<file path="src/rtl/i2s_pkg.sv">
// Constants and sample type shared by the I2S TX serializer and the RX deserializer.
package i2s_pkg;

    localparam int FRAME_BITS = 32;
    localparam int SLOT_BITS  = 16;

    typedef logic [SLOT_BITS-1:0] sample_t;

endpackage

</file>
<file path="src/rtl/i2s_tx_holdreg.sv">
// Sample holding register with fresh/primed tracking and overrun/underrun pulses.
// Frame value is combinational on load_i; status pulses are registered (one clock later).
module i2s_tx_holdreg
    import i2s_pkg::*;
#(
    parameter int PKT_WIDTH = SLOT_BITS
) (
    input  logic                 clk_i,
    input  logic                 rst_n_i,
    input  logic                 load_i,
    input  logic [PKT_WIDTH-1:0] pkt_i,
    input  logic                 pkt_vld_i,
    output logic [PKT_WIDTH-1:0] sample_o,
    output logic                 underrun_o,
    output logic                 overrun_o
);

    logic [PKT_WIDTH-1:0] hold_q, hold_d;
    logic                 fresh_q, fresh_d;
    logic                 primed_q, primed_d;
    logic                 underrun_q, underrun_d;
    logic                 overrun_q, overrun_d;

    always_comb begin
        hold_d     = hold_q;
        fresh_d    = fresh_q;
        primed_d   = primed_q;
        underrun_d = 1'b0;
        overrun_d  = 1'b0;

        if (pkt_vld_i) begin
            hold_d   = pkt_i;
            primed_d = 1'b1;
        end

        // A strobe coinciding with a load is consumed by that load, so fresh stays clear.
        if (load_i) begin
            fresh_d    = 1'b0;
            underrun_d = !pkt_vld_i && !fresh_q && primed_q;
        end else if (pkt_vld_i) begin
            fresh_d   = 1'b1;
            overrun_d = fresh_q;
        end
    end

    assign sample_o = (load_i && pkt_vld_i) ? pkt_i : hold_q;

    always_ff @(posedge clk_i or negedge rst_n_i) begin
        if (!rst_n_i) begin
            hold_q     <= '0;
            fresh_q    <= 1'b0;
            primed_q   <= 1'b0;
            underrun_q <= 1'b0;
            overrun_q  <= 1'b0;
        end else begin
            hold_q     <= hold_d;
            fresh_q    <= fresh_d;
            primed_q   <= primed_d;
            underrun_q <= underrun_d;
            overrun_q  <= overrun_d;
        end
    end

    assign underrun_o = underrun_q;
    assign overrun_o  = overrun_q;

endmodule

</file>
<file path="src/rtl/i2s_tx_serializer.sv">
// I2S transmitter: frames the held mono sample into both slots, MSB first, with ws leading by one bit.
// A sample accepted in frame k starts on sd_o at bitCnt=0 of frame k+1; no backpressure, newest sample wins.
module i2s_tx_serializer
    import i2s_pkg::*;
#(
    parameter int PKT_WIDTH  = SLOT_BITS,
    parameter int SLOT_WIDTH = SLOT_BITS
) (
    input  logic                 clkI2S,
    input  logic                 rstI2S_n,
    input  logic [PKT_WIDTH-1:0] pkt_i,
    input  logic                 pktChanged_i,
    input  logic                 mute_i,
    output logic                 ws_o,
    output logic                 sd_o,
    output logic                 frameStart_o,
    output logic                 underrun_o,
    output logic                 overrun_o
);

    localparam int FRAME_W = 2 * SLOT_WIDTH;
    localparam int CNT_W   = $clog2(FRAME_W);

    localparam logic [CNT_W-1:0] CNT_LAST = CNT_W'(FRAME_W - 1);
    localparam logic [CNT_W-1:0] WS_RISE  = CNT_W'(SLOT_WIDTH - 1);

    logic [CNT_W-1:0]      bitCnt_q, bitCnt_d;
    logic [FRAME_W-1:0]    shift_q, shift_d;
    logic                  ws_q, ws_d;
    logic                  frameStart_q;
    logic                  load;
    logic [PKT_WIDTH-1:0]  sample;
    logic [SLOT_WIDTH-1:0] slot;

    assign load = (bitCnt_q == CNT_LAST);

    i2s_tx_holdreg #(
        .PKT_WIDTH (PKT_WIDTH)
    ) u_holdreg (
        .clk_i      (clkI2S),
        .rst_n_i    (rstI2S_n),
        .load_i     (load),
        .pkt_i      (pkt_i),
        .pkt_vld_i  (pktChanged_i),
        .sample_o   (sample),
        .underrun_o (underrun_o),
        .overrun_o  (overrun_o)
    );

    // Left-justify into the slot: pad LSBs with zero or keep only the MSBs.
    generate
        if (PKT_WIDTH >= SLOT_WIDTH) begin : g_trunc
            assign slot = sample[PKT_WIDTH-1 -: SLOT_WIDTH];
        end else begin : g_pad
            assign slot = {sample, {(SLOT_WIDTH - PKT_WIDTH){1'b0}}};
        end
    endgenerate

    always_comb begin
        bitCnt_d = load ? '0 : bitCnt_q + 1'b1;
        shift_d  = {shift_q[FRAME_W-2:0], 1'b0};
        if (load) begin
            shift_d = mute_i ? '0 : {slot, slot};
        end
        // ws flips one bit-clock before each slot's MSB.
        ws_d = (bitCnt_d >= WS_RISE) && (bitCnt_d != CNT_LAST);
    end

    always_ff @(posedge clkI2S or negedge rstI2S_n) begin
        if (!rstI2S_n) begin
            bitCnt_q     <= CNT_LAST;
            shift_q      <= '0;
            ws_q         <= 1'b0;
            frameStart_q <= 1'b0;
        end else begin
            bitCnt_q     <= bitCnt_d;
            shift_q      <= shift_d;
            ws_q         <= ws_d;
            frameStart_q <= load;
        end
    end

    assign sd_o         = shift_q[FRAME_W-1];
    assign ws_o         = ws_q;
    assign frameStart_o = frameStart_q;

endmodule
</file>
<file path="config.mk">
export PLATFORM = asap7
export DESIGN_NAME = i2s_tx_serializer
export DESIGN_NICKNAME = d
export VERILOG_FILES = /design/src/rtl/i2s_pkg.sv /design/src/rtl/i2s_tx_holdreg.sv /design/src/rtl/i2s_tx_serializer.sv
export SDC_FILE = /design/constraint.sdc
export NUM_CORES = 1
export LEC_CHECK = 0
export ABC_AREA = 1
export BUFFER_PORTS_ARGS = -buffer_cell BUFx4_ASAP7_75t_R
export CAP_MARGIN = 40
export CORE_MARGIN = 1.5
export CORE_UTILIZATION = 25
export CORNER = TC
export DETAILED_ROUTE_END_ITERATION = 12
export GPL_TIMING_DRIVEN = 0
export SYNTH_ARGS = -nofsm -noshare
export SYNTH_HDL_FRONTEND = slang
export SYNTH_SLANG_ARGS = --single-unit
</file>
<file path="constraint.sdc">
# times in ps, capacitances in fF
create_clock -name clkI2S -period 288 [get_ports clkI2S]
set_input_delay 14.4 -clock clkI2S [delete_from_list [all_inputs] [get_ports clkI2S]]
set_output_delay 14.4 -clock clkI2S [all_outputs]
set_load 1 [all_outputs]
</file>
# Word level (Yosys, flattened, before mapping)
# Cells that the tools add are included.
# totals
ram_bits,0
latch_bits,0
register_bits,59
input_bits,20
romBits,0
n_memories,0
out_inout_bits,5
elab_cells,29
# op_classes
n_reduce_logical,7
eq_ne,2
muxes,9
n_div,0
n_mul,0
n_bitwise,0
addsub,1
magnitude_cmp,1
shift,0
# op_table
op,count
32-bit 2-to-1 mux,2
16-bit 2-to-1 mux,1
5-bit by 1-bit adder with 5-bit output (second input constant),1
5-bit == test (second input constant),1
5-bit by 4-bit >= comparator with 1-bit output (second input constant),1
1-bit 2-to-1 mux,5
5-bit 2-to-1 mux,1
5-bit inequality test (second input constant),1
1-bit logical AND,4
1-bit logical NOT,2
2-bit nonzero test,1

# Longest topological paths before layout
# Gate-level depths: netlist (run 1).
# logic_depth
ltp_word,5
ltp_mapped,6
mapped_depth_nobuf,5

# By module
# Synthesis (run 1) repeated with hierarchy kept, for this count alone.
# hier_totals
cells_unflattened,323
hier_area_um2,48.566
# by_module_without_submodules
mod,seq_area_each_um2,area_per_inst_um2,cells_each,instances
i2s_tx_serializer,14.784,28.387,183,1
i2s_tx_holdreg,7.582,20.179,140,1

# Worst setup path after synthesis (run 1)
# Ideal clock, no wire load.
# synth_timing
path_type,reg2reg
from,reg bitCnt_q[0]
to,reg shift_q[11]
t_arrival_ps,197.3
path_buffers,1
setup_slack_ps,67.1
setup_time_ps,23.6
synth_period_minus_slack_ps,220.9
required_time_ps,264.4
stages_incl_launch_ff,6
cell_sequence,DFFASRHQNx1 > NOR2x2 > NAND3x2 > BUFx3 > NAND2x1 > OAI21x1
# synth_via
elab_chain_cells,5
# synth_lines
element,line_no,text
start: declaration,i2s_tx_serializer.sv:27,"logic [CNT_W-1:0] bitCnt_q, bitCnt_d;"
start signal: assignment,i2s_tx_serializer.sv:76,bitCnt_q <= bitCnt_d;
5-bit == test *,i2s_tx_serializer.sv:35,assign load = (bitCnt_q == CNT_LAST);
1-bit logical AND,i2s_tx_holdreg.sv:46,assign sample_o = (load_i && pkt_vld_i) ? pkt_i : hold_q;
16-bit 2-to-1 mux,i2s_tx_holdreg.sv:46,
32-bit 2-to-1 mux,i2s_tx_serializer.sv:63,"shift_d = mute_i ? '0 : {slot, slot};"
32-bit 2-to-1 mux *,i2s_tx_serializer.sv:62,if (load) begin
via shift_d[11],i2s_tx_serializer.sv:28,"logic [FRAME_W-1:0] shift_q, shift_d;"
end signal: assignment,i2s_tx_serializer.sv:77,shift_q <= shift_d;
end: declaration,i2s_tx_serializer.sv:28,
# Mark *: on every way through the listed nets, which the timed path passes. The rest lies on a longest branch.
# A chain may end at the register's enable or synchronous reset.

# Worst setup path after layout (run 1)
# layout_timing
from,reg bitCnt_q[0]
to,reg shift_q[4]
# Same word-level chain as after synthesis.

==> results of run 1 <==
==> power by group <==
group	leakage [nW]	total, mW	switching, mW	internal (mW)
Combinational	21.0	0.0544	0.0322	0.0222
Clock	2.37	0.199	0.0815	0.118
Sequential	9.45	0.178	0.00298	0.175
Total	32.8	0.431	0.117	0.315
==> synth_stat cells <==
cell type | count | area share, %
DFFASRHQNx1 | 59 | 59
INVx1 | 58 | 6.7
NAND2x1 | 49 | 11
OAI21x1 | 31 | 9.5
OA21x2 | 17 | 4.6
NOR2x1 | 5 | 1.2
BUFx3 | 4 | 0.92
BUFx2 | 3 | 0.58
BUFx6f | 3 | 1.2
XOR2x2 | 3 | 1.3
AND2x2 | 2 | 0.46
AND3x1 | 2 | 0.46
NAND2x2 | 2 | 0.77
NOR2x2 | 2 | 0.77
AO21x1 | 1 | 0.23
AOI21x1 | 1 | 0.31
NAND3x2 | 1 | 0.77
OR2x2 | 1 | 0.23
TIEHIx1 | 1 | 0.12
==> worst max-delay path by stage <==
| stage | depth (start not counted) | slack [ps] | to |
|---|---|---|---|
| after floorplan | 5 | 67 | shift_q[11] |
| after global routing | 5 | 39 | shift_q[4] |
| after CTS | 5 | 47 | shift_q[4] |
| after detailed placement | 5 | 45 | shift_q[7] |
| after global placement | 5 | 48 | shift_q[7] |
| final | 5 | 46 | shift_q[4] |
==> worst register-to-register path, stage delays in order, from the launching register on <==
cell and delay [ps]:
DFFASRHQNx1 78, NOR2x2 36, NAND3x2 36, BUFx3 43, NAND2x1 20, OAI21x1 10
==> registers in the layout, indices dropped and copies added, names as in the netlist <==
| name | count |
|---|---|
| shift_q | 32 |
| u_holdreg.hold_q | 16 |
| bitCnt_q | 5 |
| frameStart_o | 1 |
| u_holdreg.fresh_q | 1 |
| u_holdreg.overrun_o | 1 |
| u_holdreg.primed_q | 1 |
| u_holdreg.underrun_o | 1 |
| ws_o | 1 |
==> placed cells by master (no fill, tap or decap), drive strengths merged <==
master,n
AND2,2
AND3,2
AO21,1
AOI21,1
BUF,67
DFFASRHQN,59
INV,58
NAND2,51
NAND3,1
NOR2,7
OA21,17
OAI21,31
OR2,1
TIEHI,59
XOR2,3
==> layer usage <==
| metal | vias up | global-route usage (%) | part of all wire [%] |
|---|---|---|---|
| M1 | 882 | - | - |
| M2 | 1269 | 7.96 | 42 |
| M3 | 76 | 6.91 | 47 |
| M4 | 19 | 2.04 | 7.7 |
| M5 | 0 | 0.954 | 3.1 |
| M6 | 0 | 0 | 0 |
| M7 | - | 0 | 0 |
==> per-stage QoR <==
stage               hold WS [ps]  util (%)  area [um^2]  total power [mW]  instances
global route               0.172      32.6         48.7             0.448        450
floorplan                  -12.3         -         40.6             0.216        303
finish                      2.10      32.6         48.7             0.431        450
CTS                       0.0553      32.4         48.5             0.435        447
detailed placement          49.1      30.4         45.5             0.232        416
global placement            48.9      30.4         45.5             0.232        416
==> area by class of cell <==
class | count | area (um^2)
plain buffers | 10 | 1.01
clock buffers | 16 | 1.90
fillers | 706 | 101
inverters | 58 | 2.54
multi-input cells | 117 | 12.1
flip-flops and latches | 59 | 22.4
well taps | 90 | 2.62
tie cells | 59 | 2.58
repair buffers | 41 | 3.66
==> cell families after synthesis <==
group	share of synthesized area [%]
other	0.115
AOI/OAI and AO/OA	14.6
xor gates and xnor gates	1.27
and+or+nand+nor	15.9
buffers and inverters	9.32
DFF	58.8
==> summary.txt, run 1 <==
Setup path
  – CP Capture Type: flop
  – Crit path required time: 330 ps
  – Crit Path Max Fanout: 10
  – Reg2Reg Depth: 5
  – Slowest-stage cell, CP: DFFASRHQNx1
  – R2R Path Start: bitCnt_q[0]
  – Type of origin of the critical path: flop
  – Crit-path cells: NOR2x2, NAND3x2, BUFx3, NAND2x1, OAI21x1
  – Critical path's top delay family: simple AND/OR/NAND/NOR gates
  – Setup slack, reg-to-reg: 46 ps
  – CP Launch Point: bitCnt_q[0]
  – Data arrival time of the worst path: 284 ps
  – WP buf/inv: 1
  – Worst path max stage delay: 78 ps
  – CP Class: reg2reg
  – Worst flop-to-flop path endpoint: shift_q[4]

CTS
  – Clk sinks: 59
  – Cts bufs inserted: 9
  – Cts hold-fix bufs: 15
  – Htree depth: 3
  – CTS tree: built
  – Root buffer cell: BUFx4
  – CTS max path bufs: 2
  – Reg clk slew, reported paths: 19 ps
  – Post-CTS Repair Setup Buffers: 0
  – Clock Latency Late Sink: 60 ps
  – Post-CTS sizing: 0

Timing
  – RSZ-0062 raised after global routing: no
  – Final setup fails: 0
  – Final worst slack: 46.2 ps
  – Final Hold Violating Endpoints: 0
  – Worst Max-Slew Pin Slew: 138 ps
  – Aggregate negative setup slack: 0 ps
  – Clk_skew: 3.18 ps
  – Rel. slew slack: 56.9%
  – Final worst-path cycle share: 84.0%
  – Achievable Freq: 4140 MHz
  – Fin. max-slew vios: 0
  – Period minus WS final: 242 ps

Routing
  – Drt first-iter violations: 12
  – Length of routed M4 wiring: 49 um
  – DR WL/cell: 1.41 um
  – M2 WL: 264 um
  – M3 Wirelength: 302 um
  – Pre-antenna DRT Iters: 2
  – Antenna Violating Nets Remaining: 0
  – Via Count: 2246
  – Vias per cell: 4.99
  – DR DRC count: 0
  – Final wirelength: 636 um

GRT
  – Vias in the first global route: 2214
  – Total GRT Usage: 3.64%
  – Global route overflow: 0
  – Pin count of the biggest net entering global routing: 53
  – First-pass GRT wire length: 1.06 mm

Logic synthesis
  – Seq cells post-synth: 59
  – Cells after synthesis: 245
  – Yosys warns: 1
  – Synthesized area: 38.0 um^2
  – Syn avg cell area: 0.155 um^2
  – Unique masters post-synth: 19
  – Seq/Total Area, Yosys: 58.8%

Job
  – Max-cap check violation count: 0

Finish
  – Total Nets Final: 375
  – Area Overhead vs Synth: 28.2%
  – # diodes: 0
  – Layout cell share with drive strength beyond 1: 26.4%

Placement
  – Hpwl dp: 430 um
  – GPL Wtd Cong: 0.508
  – Number of buffers added on ports: 23
  – Place WS: 44.6 ps

Die
  – Num rows: 45
  – Die Width: 15.3 um
  – I/O pin count: 25
  – Initial Util: 25.4%
  – Die area: 235 um^2
  – Die height: 15.3 um
  – Core ar.: 150 um^2

Power and ir drop
  – LEAKAGE: 32.8 nW
  – Pwr Density: 8850 nW/um^2
  – VDD IR max: 2.66 mV

Hold path
  – Hold path endpoint: u_holdreg.hold_q[3]
  – Hold Path Cell Cnt: 4
  – Hold path start: pkt_i[3]
  – Worst hold path type: in2reg

Outcome
  – Status: complete, no violations
Power figures use the tool's default switching activity.
==> run 2: changes to the inputs <==
- clock period: 288 -> 240 ps (I/O delays scaled with it)
==> summary.txt, run 2 (synthesis gave the netlist of run 1 again) <==
Outcome
  – Status: complete, no violations

Timing
  – Worst Max-Slew Pin Slew: 238 ps
  – Final setup fails: 0
  – Rel. slew slack: 25.7%
  – Achievable Freq: 4330 MHz
  – Fin. max-slew vios: 0
  – RSZ-0062 raised after global routing: no
  – Clk_skew: 3.37 ps
  – Period minus WS final: 231 ps
  – Final Hold Violating Endpoints: 0
  – Final worst slack: 8.82 ps
  – Final worst-path cycle share: 96.3%

Routing
  – M3 Wirelength: 318 um
  – Drt first-iter violations: 20
  – M2 WL: 272 um
  – Via Count: 2313
  – Length of routed M4 wiring: 47 um
  – DR DRC count: 0
  – Vias per cell: 5.03
  – Final wirelength: 659 um
  – DR WL/cell: 1.43 um
  – Antenna Violating Nets Remaining: 0
  – Pre-antenna DRT Iters: 2

Setup path
  – Reg2Reg Depth: 5
  – Setup slack, reg-to-reg: 9 ps
  – CP Capture Type: flop
  – Crit-path cells: NOR2x1, NAND3x2, BUFx3, NAND2x1, OAI21x1
  – CP Class: reg2reg
  – Slowest-stage cell, CP: DFFASRHQNx1
  – Worst path max stage delay: 66 ps
  – Type of origin of the critical path: flop
  – Crit path depth: 5
  – Data arrival time of the worst path: 273 ps
  – WP buf/inv: 1
  – Crit path required time: 282 ps
  – Critical path's top delay family: simple AND/OR/NAND/NOR gates
  – Crit Path Max Fanout: 10

Die
  – Core ar.: 150 um^2
  – Num rows: 45
  – Initial Util: 25.4%
  – Die Width: 15.3 um
  – Die height: 15.3 um
  – I/O pin count: 25
  – Die area: 235 um^2

CTS
  – Post-CTS sizing: 0
  – Clk sinks: 59
  – Htree depth: 3
  – CTS tree: built
  – CTS max path bufs: 2
  – Root buffer cell: BUFx4
  – Reg clk slew, reported paths: 19 ps
  – Cts bufs inserted: 9
  – Clock Latency Late Sink: 61 ps

Hold path
  – Hold Path Cell Cnt: 4
  – Worst hold path type: in2reg

Power and ir drop
  – VDD IR max: 3.19 mV
  – Pwr Density: 10500 nW/um^2
  – LEAKAGE: 34.2 nW

Placement
  – Number of buffers added on ports: 23
  – Place WS: -3.44 ps
  – GPL Wtd Cong: 0.508
  – Hpwl dp: 430 um

Finish
  – Max reg flops: 32
  – Top Registers: shift_q (32), u_holdreg.hold_q (16), bitCnt_q (5)
  – Reg with most FFs: shift_q
  – Filler cells: 716
  – # diodes: 0
  – Final Util: 33.1%
  – Area Overhead vs Synth: 30.3%
  – Total Nets Final: 385
  – Layout cell share with drive strength beyond 1: 28.4%
  – Most frequent cells in the layout: 59 x DFFASRHQNx1, 59 x TIEHIx1, 58 x INVx1

GRT
  – First-pass GRT wire length: 1.09 mm
  – Total GRT Usage: 3.74%
  – Pin count of the biggest net entering global routing: 52
  – Global route overflow: 0
  – Vias in the first global route: 2282

Job
  – Max-cap check violation count: 0
==> run 2: worst paths after layout <==
kind / from / endpoint
max: bitCnt_q[3] / shift_q[7]
min: pktChanged_i / u_holdreg.hold_q[0]
max reg2reg: bitCnt_q[3] / shift_q[7]
min reg2reg: u_holdreg.fresh_q / u_holdreg.underrun_o
max in group asynchronous: rstI2S_n / u_holdreg.hold_q[3]
min in group asynchronous: rstI2S_n / bitCnt_q[4]
==> run 2: where the power goes <==
group	internal, mW	leakage (nW)	switching, mW
clock network	0.141	2.37	0.0979
logic	0.0277	22.4	0.0392
registers	0.210	9.45	0.00357
==> run 2: metrics by stage <==
stage,TNS (ps),cell area (um^2),cells,power (mW),hold WS (ps)
3_5_place_dp,-18.2,45.5,416,0.279,46.7
3_3_place_gp,0,45.5,416,0.279,46.5
4_1_cts,0,49.2,456,0.524,11.3
6_report,0,49.5,460,0.519,12.1
2_1_floorplan,0,40.6,303,0.259,-14.7
5_1_grt,0,49.5,460,0.539,10.6
==> run 2: metal layers <==
layer	GRT usage [%]	vias up	part of all wire, %
M1	-	902	-
M2	8.24	1321	41
M3	7.08	71	48
M4	2.04	19	7.1
M5	0.954	0	3.0
M6	0	0	0
M7	0	-	0
==> run 2: worst min-delay path, stage by stage <==
cell	delay (ps)
BUFx2	27
NAND2x1	18
OA21x2	22
INVx1	9
==> run 2: cell type report <==
cell class	instances	area [um^2]	share of cell area [%]
Buffer	10	1.01	2.03
Clock buffer	16	1.90	3.83
Inverter	58	2.54	5.12
Multi-Input combinational cell	117	12.1	24.4
Sequential cell	59	22.4	45.1
Tap cell	90	2.62	5.30
Tie cell	59	2.58	5.21
Timing Repair Buffer	51	4.46	9.01
==> run 2: what timing repair did <==
| item | CTS | global route |
|---|---|---|
| setup buffers | 1 | 4 |
| endpoints found under the setup margin | 6 | 29 |
| gates cloned | 0 | 0 |
| hold buffers | 23 | 0 |
| hold endpoints to repair | 101 | 0 |
| pin swaps | 0 | 1 |
==> run 3: changes to the inputs <==
- CELL_PAD_IN_SITES_DETAIL_PLACEMENT: default -> 1
- CELL_PAD_IN_SITES_GLOBAL_PLACEMENT: default -> 2
- PLACE_DENSITY_LB_ADDON: default -> 0.1
==> summary.txt, run 3 (synthesis gave the netlist of run 1 again) <==
Die
  – Die area: 235 um^2
  – Initial Util: 25.4%
  – Die height: 15.3 um
  – Core ar.: 150 um^2
  – I/O pin count: 25
  – Num rows: 45
  – Die Width: 15.3 um

Hold path
  – Worst hold path type: in2reg
  – Hold path start: pktChanged_i

Routing
  – Drt first-iter violations: 51
  – Final wirelength: 719 um
  – DR WL/cell: 1.57 um
  – Via Count: 2302
  – DR DRC count: 0
  – Pre-antenna DRT Iters: 2
  – Antenna Violating Nets Remaining: 0
  – Vias per cell: 5.03

Placement
  – Number of buffers added on ports: 23
  – GPL Wtd Cong: 0.489
  – Place WS: -8.50 ps
  – Hpwl dp: 445 um

Setup path
  – R2R Path Start: bitCnt_q[1]
  – Crit Path Max Fanout: 10
  – Type of origin of the critical path: flop
  – Crit-path cells: NOR2x2, NAND2x2, NOR2x2, NAND2x2, BUFx6f, OAI21x1
  – CP Capture Type: flop
  – Crit path required time: 283 ps
  – CP Class: reg2reg
  – WP buf/inv: 1
  – Slowest-stage cell, CP: DFFASRHQNx1
  – Data arrival time of the worst path: 274 ps
  – Worst path max stage delay: 76 ps
  – CP Launch Point: bitCnt_q[1]
  – Critical path's top delay family: simple AND/OR/NAND/NOR gates

GRT
  – First-pass GRT wire length: 1.16 mm
  – Total GRT Usage: 4.20%
  – Global route overflow: 0
  – Pin count of the biggest net entering global routing: 51
  – Vias in the first global route: 2230

CTS
  – Clk sinks: 59
  – CTS max path bufs: 2
  – Htree depth: 3
  – Clock Latency Late Sink: 62 ps
  – Post-CTS sizing: 0
  – Root buffer cell: BUFx4
  – Cts bufs inserted: 9
  – CTS tree: built
  – Reg clk slew, reported paths: 21 ps

Timing
  – Fin. max-slew vios: 0
  – Worst Max-Slew Pin Slew: 231 ps
  – Final Hold Violating Endpoints: 0
  – Achievable Freq: 4320 MHz
  – Clk_skew: 3.50 ps
  – Period minus WS final: 231 ps
  – Rel. slew slack: 27.7%
  – Final worst slack: 8.76 ps
  – RSZ-0062 raised after global routing: no
  – Final setup fails: 0
  – Final worst-path cycle share: 96.4%

Finish
  – Max reg flops: 32
  – Reg with most FFs: shift_q
  – Most frequent cells in the layout: 59 x DFFASRHQNx1, 59 x TIEHIx1, 58 x INVx1
  – Filler cells: 852
  – Final Util: 33.0%
  – Top Registers: shift_q (32), u_holdreg.hold_q (16), bitCnt_q (5)
  – Layout cell share with drive strength beyond 1: 28.0%
  – Total Nets Final: 383
  – # diodes: 0
  – Area Overhead vs Synth: 29.8%

Power and ir drop
  – LEAKAGE: 33.8 nW
  – Pwr Density: 10600 nW/um^2
  – VDD IR max: 2.38 mV

Outcome
  – Status: complete, no violations

Job
  – Max-cap check violation count: 0
[run 3: changes by cell type in the layout (fill, tap and decap cells not counted)]
| cell | change |
|---|---|
| BUFx3 | -2 |
[run 3: worst register-to-register path, stage delays in order, from the launching register on]
cell and delay (ps):
DFFASRHQNx1 76, NOR2x2 33, NAND2x2 17, NOR2x2 18, NAND2x2 21, BUFx6f 29, OAI21x1 19
[run 3: cell type report]
class	instances	area, um^2	share of cell area [%]
Tie cell	59	2.58	5.23
Tap cell	90	2.62	5.32
Sequential cell	59	22.4	45.3
Clock buffer	16	1.90	3.84
Multi-Input combinational cell	117	12.1	24.5
Inverter	58	2.54	5.14
Buffer	10	1.01	2.04
Timing Repair Buffer	49	4.29	8.68
[run 3: through the flow]
step / power [mW] / area (um^2) / instances / TNS [ps] / hold WS (ps)
finish: 0.525 / 49.4 / 458 / 0 / 12.1
global route: 0.549 / 49.4 / 458 / 0 / 9.12
global placement: 0.280 / 45.5 / 416 / -64.9 / 49.2
detailed placement: 0.280 / 45.5 / 416 / -130 / 49.1
floorplan: 0.259 / 40.6 / 303 / 0 / -14.7
CTS: 0.534 / 49.4 / 458 / 0 / 9.94
[run 3: power breakdown]
group / internal, mW / leakage [nW] / switching (mW)
logic: 0.0277 / 22.0 / 0.0393
registers: 0.210 / 9.45 / 0.00340
clock network: 0.141 / 2.37 / 0.103
total: 0.379 / 33.8 / 0.146
[run 3: routing by layer]
metal | vias up | wire length (um) | global-route usage, %
M7 | - | 0 | 0
M6 | 0 | 0 | 0
M5 | 0 | 37 | 2.40
M4 | 26 | 27 | 1.36
M3 | 67 | 330 | 7.61
M2 | 1311 | 322 | 9.34
M1 | 898 | - | -
[run 3: what timing repair did]
item                       in CTS  in global routing
hold buffers                   23                  0
setup buffers                   3                  0
hold endpoints to repair      106                  0
setup endpoints to repair      25                  0
[run 3: path summary, 6_finish.rpt]
check / to / slack, ps / cells after the start
max: shift_q[3] / 9 / 6
max in group asynchronous: u_holdreg.hold_q[1] / 123 / 5
min: shift_q[2] / 12 / 4
min reg2reg: u_holdreg.underrun_o / 63 / 1
min in group asynchronous: shift_q[3] / 23 / 5
max reg2reg: shift_q[3] / 9 / 6
